===== config.mk =====
export PLATFORM = ihp-sg13g2
export DESIGN_NAME = tt_um_reuel_pandher_serial_add_seq
export DESIGN_NICKNAME = d
export VERILOG_FILES = /design/src/rtl/tt_um_reuel_pandher_serial_add_seq.sv
export SDC_FILE = /design/constraint.sdc
export NUM_CORES = 1
export LEC_CHECK = 0
export BUFFER_PORTS_ARGS = -buffer_cell sg13g2_buf_2
export CAP_MARGIN = 5
export CORE_MARGIN = 20
export CORE_UTILIZATION = 40
export DETAILED_ROUTE_END_ITERATION = 6
export PLACE_DENSITY = 0.67
export SYNTH_ARGS = -nofsm -noshare
export SYNTH_HDL_FRONTEND = slang
export SYNTH_SLANG_ARGS = --single-unit

===== constraint.sdc =====
create_clock -name clk -period 0.8 [get_ports clk]
set_input_delay 0.08 -clock clk [delete_from_list [all_inputs] [get_ports clk]]
set_output_delay 0.08 -clock clk [all_outputs]
set_load 0.005 [all_outputs]

===== src/rtl/tt_um_reuel_pandher_serial_add_seq.sv =====
// tt_um_reuel_pandher_serial_add_seq
// Bit-serial 8-bit adder. Two operands are captured from ui_in. A single
// full-adder cell, made of two half adders and an OR, then steps across them
// LSB-first at one bit per clock. The result is presented on uo_out, with a
// busy/done handshake and the carry-out on uio_out.
// Optional feature macro: SERIAL_SUB_EN. When it is defined, uio_in[3] is
// sampled at launch and selects subtract mode, giving A - B.

module half_adder (
    input  logic a,
    input  logic b,
    output logic s,
    output logic c
);
    assign s = a ^ b;
    assign c = a & b;
endmodule

module tt_um_reuel_pandher_serial_add_seq (
    input  logic       clk,
    input  logic       rst_n,
    input  logic       ena,
    input  logic [7:0] ui_in,
    output logic [7:0] uo_out,
    input  logic [7:0] uio_in,
    output logic [7:0] uio_out,
    output logic [7:0] uio_oe
);
    localparam logic [1:0] IDLE = 2'd0;
    localparam logic [1:0] RUN  = 2'd1;
    localparam logic [1:0] DONE = 2'd2;

    logic [7:0] a_q, b_q, r_q;
    logic       cy_q, cout_q, start_q;
    logic [2:0] cnt_q;
    logic [1:0] state_q;

    logic load_a, load_b, load_any, start_pe, launch;
    logic bp, cy_init;
    logic s0, c0, sum_bit, c1, carry;

    assign load_a   = uio_in[0];
    assign load_b   = uio_in[1];
    assign load_any = load_a | load_b;
    assign start_pe = uio_in[2] & ~start_q;
    // A launch needs a fresh start edge with no load in the same cycle.
    // Loads take priority over start.
    assign launch   = start_pe & ~load_any & ((state_q == IDLE) || (state_q == DONE));

`ifdef SERIAL_SUB_EN
    logic sub_q;
    // Subtract: A + ~B + 1. Carry-in is 1, and the B bit is inverted.
    assign bp      = sub_q ? ~b_q[0] : b_q[0];
    assign cy_init = uio_in[3];

    // Latch the mode at launch so that it holds for the whole run.
    always_ff @(posedge clk or negedge rst_n) begin
        if (!rst_n)      sub_q <= 1'b0;
        else if (launch) sub_q <= uio_in[3];
    end
`else
    assign bp      = b_q[0];
    assign cy_init = 1'b0;
`endif

    // Full-adder cell built from two half adders and an OR gate.
    half_adder u_ha0 (.a(a_q[0]), .b(bp),   .s(s0),      .c(c0));
    half_adder u_ha1 (.a(s0),     .b(cy_q), .s(sum_bit), .c(c1));
    assign carry = c0 | c1;

    // Previous value of start, used for edge detection.
    always_ff @(posedge clk or negedge rst_n) begin
        if (!rst_n) start_q <= 1'b0;
        else        start_q <= uio_in[2];
    end

    // Sequencer: operand capture, serial datapath and state transitions.
    always_ff @(posedge clk or negedge rst_n) begin
        if (!rst_n) begin
            state_q <= IDLE;
            a_q     <= 8'h00;
            b_q     <= 8'h00;
            r_q     <= 8'h00;
            cy_q    <= 1'b0;
            cout_q  <= 1'b0;
            cnt_q   <= 3'd0;
        end else begin
            case (state_q)
                IDLE, DONE: begin
                    if (load_any) begin
                        if (load_a) a_q <= ui_in;
                        if (load_b) b_q <= ui_in;
                        state_q <= IDLE;
                    end else if (launch) begin
                        // A relaunch from DONE reuses the shifted-out operands.
                        state_q <= RUN;
                        cnt_q   <= 3'd0;
                        cy_q    <= cy_init;
                    end
                end
                RUN: begin
                    a_q   <= {1'b0, a_q[7:1]};
                    b_q   <= {1'b0, b_q[7:1]};
                    r_q   <= {sum_bit, r_q[7:1]};
                    cy_q  <= carry;
                    cnt_q <= cnt_q + 3'd1;
                    if (cnt_q == 3'd7) begin
                        state_q <= DONE;
                        cout_q  <= carry;
                    end
                end
                default: state_q <= IDLE;
            endcase
        end
    end

    // ena and the spare uio inputs have no function.
    logic unused_ok;
    assign unused_ok = &{1'b0, ena, uio_in[7:3]};

    assign uo_out  = r_q;
    assign uio_out = {1'b0, cout_q, (state_q == DONE), (state_q == RUN), 4'b0000};
    assign uio_oe  = 8'b0111_0000;
endmodule


==> run metrics, run 1 <==
Worst Path Required=0.91 ns; total number of vias=1231; DRC Markers=0; worst slew pin tran=0.224 ns; H-tree level count=3; vias in the first global route=1331; Critical Path AT=0.93 ns; HP Class=primary input to flip-flop; failing checks=setup timing; Crit Path Category=flip-flop to flip-flop; Clock Skew=0.00487 ns; CTS buffer count=9; gpl congestion=0.509; most frequent cells in the layout=dfrbpq_1, buf_2, buf_1; dpl hpwl=3690 um; die width=126 um; CP startpoint=state_q[0]; area occupied by multi-input gates=1170 um2; Yosys top cell by area=dfrbpq_1; Area Overhead vs Synth=22.1%; Max Slew Vio Count=0; switch share=23.6%; PortBufs=23; Internal=0.00473 W; Yosys reg bits=32; share of the synthesized area in the top cell type=52.4%; layout cell share with drive strength beyond 1=24.0%; sequential power share=55.7%; cell area after synthesis=2990 um2; Filler Cell Count=426; Nets=246; max-fanout violation count=0; post-synth cell types=29; post-synthesis cell count=168; I/O pin total=43; Skew-Pair Late Insertion Delay=0.22 ns; nature of the critical path endpoint=flip-flop; Non-Filler Instances=225; Pre-Repair DR Iteration Count=4; Seq/Total Area, Yosys=52.4%; placed cell count=199; commonest non-fill, non-tap cell in the layout=dfrbpq_1; CTS sink count=32; RSZ-0062 raised after global routing=yes; CTS tree=done; Antenna Nets Post-Route=0; Tapcells=0; Yosys warning count=1; Core Util, Final=51.1%; IR drop worst, VDD=12.1 mV; GR Util All Layers=4.60%; synthesized area per cell=17.8 um2; die area=16000 um2; crit path capture=cy_q; time the worst path needs with I/O delays and setup=0.821 ns; Final Hold Vio Count=0; Total Power=0.00618 W; status=finished, violations left; Initial Utilization=41.8%; power share of the combinational group=32.0%; Finish-stage setup viols=4; Core Region=7150 um2; Iteration-0 DRC Markers=47; first-pass GRT wire length=7870 um; Clock power frac=12.2%; diode count=0; Vias/cell=5.47; power per cell area=1690 nW/um2; final wirelength=5060 um; P_sw=0.00146 W; register area=1570 um2; slew margin rel.=91.1%; fmax=1.22 GHz; Static Leak=238 nW; reg2reg setup slack=-0.02 ns; top cells by area, synth=dfrbpq_1, mux2_1, o21ai_1; largest net degree at the start of global routing=9; total gr overflow=0; Worst-path clk slew=0.04 ns; antenna violations before repair=0; Startpoint Class=flip-flop; crit-path max FO=4; R2R depth=4; die height=126 um; hold slack=0.0544 ns; row count=22; Worst R2R End=cy_q; dpl ws=-0.00909 ns; reg2reg start=state_q[0]; Routed WL per cell=22.5 um; maxcap violations=0; final critical-path share of the clock period=103%; worst-case clock buffer depth=2; CTS Root Cell=buf_4; final worst setup slack=-0.0208 ns
==> state kept, by name, summed over array words and instances, names as in the netlist <==
| signal | flops |
|---|---|
| uo_out | 8 |
| state_q | 2 |
| a_q | 8 |
| cnt_q | 3 |
| cy_q | 1 |
| cout_q | 1 |
| b_q | 8 |
| start_q | 1 |
==> cell usage after synthesis <==
cell      number
dfrbpq_1      32
buf_1         18
mux2_1        17
o21ai_1       16
nor2_1        14
a21oi_1       13
nand2b_1      10
nor2b_1        7
inv_1          6
nand2_1        5
a221oi_1       4
buf_8          4
nand3_1        4
a21o_1         2
a22oi_1        2
and2_1         1
inv_4          1
nand2b_2       1
nand3b_1       1
nor2_2         1
nor3_1         1
nor3_2         1
nor4_1         1
or2_1          1
or3_1          1
tiehi          1
tielo          1
xnor2_1        1
xor2_1         1
==> per-stage QoR <==
step / setup TNS, ns / area (um2)
final: -0.0403 / 3650
after global routing: -0.461 / 3650
after CTS: -0.0954 / 3570
after detailed placement: -0.0136 / 3220
after global placement: 0 / 3220
after floorplan: 0 / 3070
==> routing by layer <==
metal	GRT usage (%)	routed length, um
Metal5	0	0
Metal4	0	71
Metal3	7.97	2410
Metal2	10.7	2570
==> cells by family after synthesis <==
kind of cell | count (synthesis) | share of synthesized area [%]
AOI/OAI and AO/OA | 37 | 12.3
muxes | 17 | 10.3
DFF | 32 | 52.4
and+or+nand+nor | 49 | 14.5
buffers and inverters | 29 | 8.98
xor gates and xnor gates | 2 | 0.971
other | 2 | 0.485
==> power groups by stage <==
| stage | sequential (W) | clock (W) | combinational (W) |
|---|---|---|---|
| after floorplan | 0.00339 | 0 | 0.00128 |
| after global placement | 0.00346 | 0 | 0.00162 |
| after detailed placement | 0.00346 | 0 | 0.00163 |
| after CTS | 0.00345 | 0.000782 | 0.00196 |
| after global routing | 0.00352 | 0.000840 | 0.00218 |
| final | 0.00345 | 0.000757 | 0.00198 |
==> final cells by class <==
class	count	area share (%)
clock buffers	9	3.58
inverters	7	1.19
multi-input cells	105	32.0
flip-flops and latches	32	43.0
tie cells	13	2.58
repair buffers	59	17.6
==> worst min-delay path by stage <==
| stage | to | from | slack, ns | cells past startpoint |
|---|---|---|---|---|
| finish | b_q[2] | ui_in[2] | 0.05 | 3 |
| global route | b_q[1] | ui_in[1] | 0.05 | 3 |
| CTS | b_q[2] | ui_in[2] | 0.05 | 3 |
| detailed placement | start_q | uio_in[2] | 0.18 | 1 |
| global placement | start_q | uio_in[2] | 0.18 | 1 |
| floorplan | start_q | uio_in[2] | 0.11 | 0 |
==> worst max-delay path: stages (launching register included) <==
cell,delay (ns)
dfrbpq_2,0.20
buf_1,0.10
nor3_2,0.16
a21oi_2,0.11
a21o_1,0.13
==> timing repair <==
item	in CTS	in global routing
gates resized for setup	15	12
setup endpoints to repair	11	23
pin swaps	1	9
hold endpoints to repair	1	0
setup buffers	10	7
hold buffers	1	0
cloned	0	0
(Power assumes the default switching activity.)
==> run 2, diff against run 1 <==
CORE_ASPECT_RATIO = 0.75   (was default)
==> run 2 against run 1 <==
  * The flow still finishes with violations (setup timing)
  * Sequential power about the same
  * Sequential share of layout area up 1.9 points
  * Design area down 4.3%
  * Sequential cell count unchanged
  * First-iteration DRC count up 19%
  * Wire length up 1.4%
  * Clock skew about the same
  * Setup slack worse by 0.0081 ns
  * Via count up 1.5%
  * Hold slack better by 0.0014 ns
  * Critical path depth down 1
==> run metrics, run 2 (synthesized netlist as in run 1, its figures left out) <==
Max Slew Vio Count=0; Worst-path clk slew=0.04 ns; switch share=24.1%; die height=115 um; Core Region=7140 um2; gpl congestion=0.510; Worst Path Required=0.72 ns; CTS tree=done; max-fanout violation count=0; Filler Cell Count=418; final wirelength=5130 um; CTS buffer count=9; final critical-path share of the clock period=104%; worst slew pin tran=0.212 ns; layout cell share with drive strength beyond 1=23.6%; Final Hold Vio Count=0; status=finished, violations left; Vias/cell=5.68; die area=16100 um2; largest net degree at the start of global routing=9; first-pass GRT wire length=8080 um; Pre-Repair DR Iteration Count=4; Static Leak=246 nW; Non-Filler Instances=220; Tapcells=0; Total Power=0.00601 W; critical path, cell by cell=nand2b_2 -> inv_4 -> buf_2; power per cell area=1720 nW/um2; Crit Path Category=flip-flop to output pin; Nets=241; CTS Root Cell=buf_4; die width=140 um; DRC Markers=0; Skew-Pair Late Insertion Delay=0.23 ns; maxcap violations=0; time the worst path needs with I/O delays and setup=0.829 ns; power share of the combinational group=29.8%; Routed WL per cell=23.3 um; total number of vias=1249; slew margin rel.=91.5%; Antenna Nets Post-Route=0; most frequent cells in the layout=buf_2, dfrbpq_1, buf_1; IR drop worst, VDD=16.8 mV; critical path's slowest cell=dfrbpq_1; commonest non-fill, non-tap cell in the layout=buf_2; diode count=0; Core Util, Final=49.0%; Critical Path AT=0.75 ns; HP Class=primary input to flip-flop; dpl hpwl=3860 um; nature of the critical path endpoint=output pin; CTS sink count=32; Internal=0.00456 W; Area Overhead vs Synth=16.9%; register area=1570 um2; H-tree level count=3; placed cell count=202; area occupied by multi-input gates=1160 um2; fmax=1.21 GHz; hold slack=0.0558 ns; worst-case clock buffer depth=2; Iteration-0 DRC Markers=56; P_sw=0.00145 W; antenna violations before repair=0; PortBufs=23; row count=19; final worst setup slack=-0.0289 ns; I/O pin total=43; max incr delay on CP=0.18 ns; Clock Skew=0.00466 ns; RSZ-0062 raised after global routing=yes; Initial Utilization=41.9%; Clock power frac=13.0%; GR Util All Layers=4.81%; failing checks=setup timing; sequential power share=57.2%; total gr overflow=0; Startpoint Class=flip-flop; crit-path max FO=7; Finish-stage setup viols=9; vias in the first global route=1344
==> run 2: changes by cell type in the layout (fill, tap and decap cells not counted), moves of 2 or more <==
| cell | delta |
|---|---|
| buf_1 | -6 |
| buf_2 | +6 |
| buf_8 | -3 |
| buf_16 | -2 |
| nor2b_1 | +2 |
| nor2b_2 | -2 |
==> run 2: per-stage QoR <==
| step | setup WS [ns] | instance area (um2) | setup TNS [ns] |
|---|---|---|---|
| after floorplan | 0.0465 | 3070 | 0 |
| after global placement | -0.0127 | 3240 | -0.0718 |
| after detailed placement | -0.0372 | 3240 | -0.172 |
| after CTS | -0.0383 | 3470 | -0.196 |
| after global routing | -0.0879 | 3490 | -1.26 |
| final | -0.0289 | 3490 | -0.213 |
==> run 2: critical path: cells and delay by family, from the launching register on <==
kind                   cells  cell delay [ns]
DFF                        1             0.18
and+or+nand+nor            1             0.18
buffers and inverters      2             0.16
==> run 2: power groups by stage <==
stage	registers, W	clock network [W]	logic, W
detailed placement	0.00347	0	0.00167
floorplan	0.00339	0	0.00128
global route	0.00350	0.000857	0.00198
CTS	0.00345	0.000795	0.00176
global placement	0.00345	0	0.00164
finish	0.00344	0.000781	0.00179
==> run 2: cell type report <==
type	count	share of cell area [%]
inverters	7	1.25
clock buffers	9	3.74
tie cells	13	2.70
flip-flops and latches	32	44.9
repair buffers	54	14.1
multi-input cells	105	33.3
==> run 2: final timing paths <==
path	startpoint	end	slack, ns	cells past startpoint
max in group asynchronous	rst_n	uo_out[5]	0.44	2
hold / removal	ui_in[2]	b_q[2]	0.06	3
min in group asynchronous	rst_n	b_q[4]	0.08	1
hold reg to reg	b_q[5]	b_q[5]	0.30	2
setup / recovery	state_q[1]	uio_out[4]	-0.03	3
setup reg to reg	state_q[1]	uo_out[1]	-0.03	4
==> run 2: repair_timing <==
item | 4_1_cts | 5_1_grt
setup buffers | 9 | 2
hold endpoints to repair | 1 | 0
endpoints found under the setup margin | 16 | 29
pin swaps | 3 | 3
hold buffers | 1 | 0
resized for setup | 7 | 5
==> run 2: routing by layer <==
metal	GRT usage, %	vias to the layer above	routed length (um)
Metal3	8.37	12	2500
Metal4	0	0	35
Metal5	0	-	0
Metal1	-	672	-
Metal2	11.3	565	2600
==> run 3, diff against run 2 <==
BUFFER_PORTS_ARGS = -buffer_cell sg13g2_buf_4   (was -buffer_cell sg13g2_buf_2)
==> run 3 against run 2 <==
  * The run still ends with setup timing unresolved
  * Sequential power about the same
  * Clock-buffer cell count unchanged
  * Via count increased by 3.1%
  * Critical path depth increased by 1
  * Clock power decreased by 0.5%
  * Design area increased by 7.1%
  * Sequential share of layout area decreased by 2.9 points
  * First-iteration DRC count increased by 46%
  * Total power increased by 5.0%
  * Hold slack got worse by 0.0014 ns
  * Die area unchanged
  * Critical path type unchanged
==> run metrics, run 3 (synthesized netlist as in run 1, its figures left out) <==
Metal2 wire length=2920 um; Nets=242; critical path, cell by cell=buf_8 -> buf_16 -> nor2b_2 -> buf_8; Most common cell on crit path=buf_8; Clock Skew=0.00659 ns; largest net degree at the start of global routing=9; Routed WL per cell=25.0 um; time the worst path needs with I/O delays and setup=0.827 ns; layout cell share with drive strength beyond 1=25.8%; CTS sink count=32; worst hold start=ui_in[1]; worst-case clock buffer depth=2; Antenna Nets Post-Route=0; vias in the first global route=1321; Tapcells=0; Vias/cell=5.83; total gr overflow=0; area occupied by multi-input gates=1160 um2; Clock power frac=12.3%; switch share=24.1%; H-tree level count=3; total number of vias=1288; crit-path max FO=3; Static Leak=239 nW; Worst Path Required=0.72 ns; Max Slew Vio Count=0; routed wl Metal4=121 um; IR drop worst, VDD=12.2 mV; slew margin rel.=91.3%; Critical Path AT=0.75 ns; CP startpoint=state_q[1]; power per cell area=1690 nW/um2; Iteration-0 DRC Markers=82; Pre-Repair DR Iteration Count=4; max-fanout violation count=0; TNS Setup=-0.0576 ns; RSZ-0062 raised after global routing=yes; CTS Root Cell=buf_4; WL Metal3=2490 um; fmax=1.21 GHz; Finish-stage setup viols=4; dpl hpwl=4090 um; dpl ws=-0.0356 ns; Internal=0.00479 W; Initial Utilization=41.9%; Total Power=0.00632 W; Filler Cell Count=401; worst slew pin tran=0.219 ns; CTS tree=done; Worst-path clk slew=0.04 ns; die area=16100 um2; DRC Markers=0; antenna violations before repair=0; failing checks=setup timing; CTS buffer count=9; Skew-Pair Late Insertion Delay=0.22 ns; critical path's slowest cell=dfrbpq_2; Startpoint Class=flip-flop; final worst setup slack=-0.0273 ns; nature of the critical path endpoint=output pin; GR Util All Layers=5.04%; first-pass GRT wire length=8650 um; die width=140 um; Final Hold Vio Count=0; gpl congestion=0.514; reg2reg start=state_q[1]; row count=19; final critical-path share of the clock period=103%; die height=115 um; power share of the combinational group=33.0%; register area=1570 um2; HP Class=primary input to flip-flop; maxcap violations=0; PortBufs=23; final wirelength=5530 um; max incr delay on CP=0.20 ns; diode count=0; most frequent cells in the layout=dfrbpq_1, buf_4, mux2_1; sequential power share=54.7%; Area Overhead vs Synth=25.1%; Core Region=7140 um2; I/O pin total=43; Crit Path Category=flip-flop to output pin; P_sw=0.00152 W; status=finished, violations left
-- run 3: cell types whose count changed in the layout (fill, tap and decap cells not counted), sizes merged --
cell,delta
buf,+1
-- run 3: power groups by stage --
stage / Clock, W / Sequential [W] / Combinational (W)
final: 0.000777 / 0.00345 / 0.00209
after global routing: 0.000861 / 0.00352 / 0.00227
after CTS: 0.000804 / 0.00346 / 0.00200
after detailed placement: 0 / 0.00348 / 0.00180
after global placement: 0 / 0.00345 / 0.00174
after floorplan: 0 / 0.00339 / 0.00128
-- run 3: worst paths after layout --
check	to	slack, ns	cells after the start
max	uio_out[5]	-0.03	4
min	b_q[1]	0.05	3
max reg2reg	b_q[6]	0	6
min reg2reg	b_q[1]	0.30	2
max in group asynchronous	uo_out[1]	0.45	2
min in group asynchronous	b_q[4]	0.07	1
-- run 3: area by class of cell --
class                           instances  area share, %
Clock buffer                            9           3.49
Inverter                                7           1.16
Multi-Input combinational cell        105           30.9
Sequential cell                        32           42.0
Tie cell                               13           2.52
Timing Repair Buffer                   55           19.9
-- run 3: metal layers --
| layer | GRT usage [%] | vias to the layer above | share of wire (%) |
|---|---|---|---|
| Metal5 | 0 | - | 0 |
| Metal1 | - | 678 | - |
| Metal3 | 8.15 | 27 | 45 |
| Metal4 | 0 | 0 | 2.2 |
| Metal2 | 12.7 | 583 | 53 |
-- run 3: critical path: cells and delay by family, from the launching register on --
family,cells,cell delay [ns]
buffers and inverters,3,0.22
DFF,1,0.20
and+or+nand+nor,1,0.11
-- run 3: what timing repair did --
action                                  in CTS  in global routing
resized for setup                           13                  6
endpoints found under the hold margin        1                  0
hold buffers                                 1                  0
pin swaps                                    1                  6
endpoints found under the setup margin      18                 28
setup buffers                                9                  4
-- run 3: stage by stage --
step | cells | util (%) | hold slack (ns) | area (um2)
final | 221 | 52.4 | 0.0544 | 3740
after CTS | 218 | 51.8 | 0.0450 | 3700
after detailed placement | 199 | 47.5 | 0.176 | 3390
after floorplan | 179 | - | 0.112 | 3070
after global placement | 199 | 47.5 | 0.175 | 3390
after global routing | 221 | 52.4 | 0.0388 | 3740
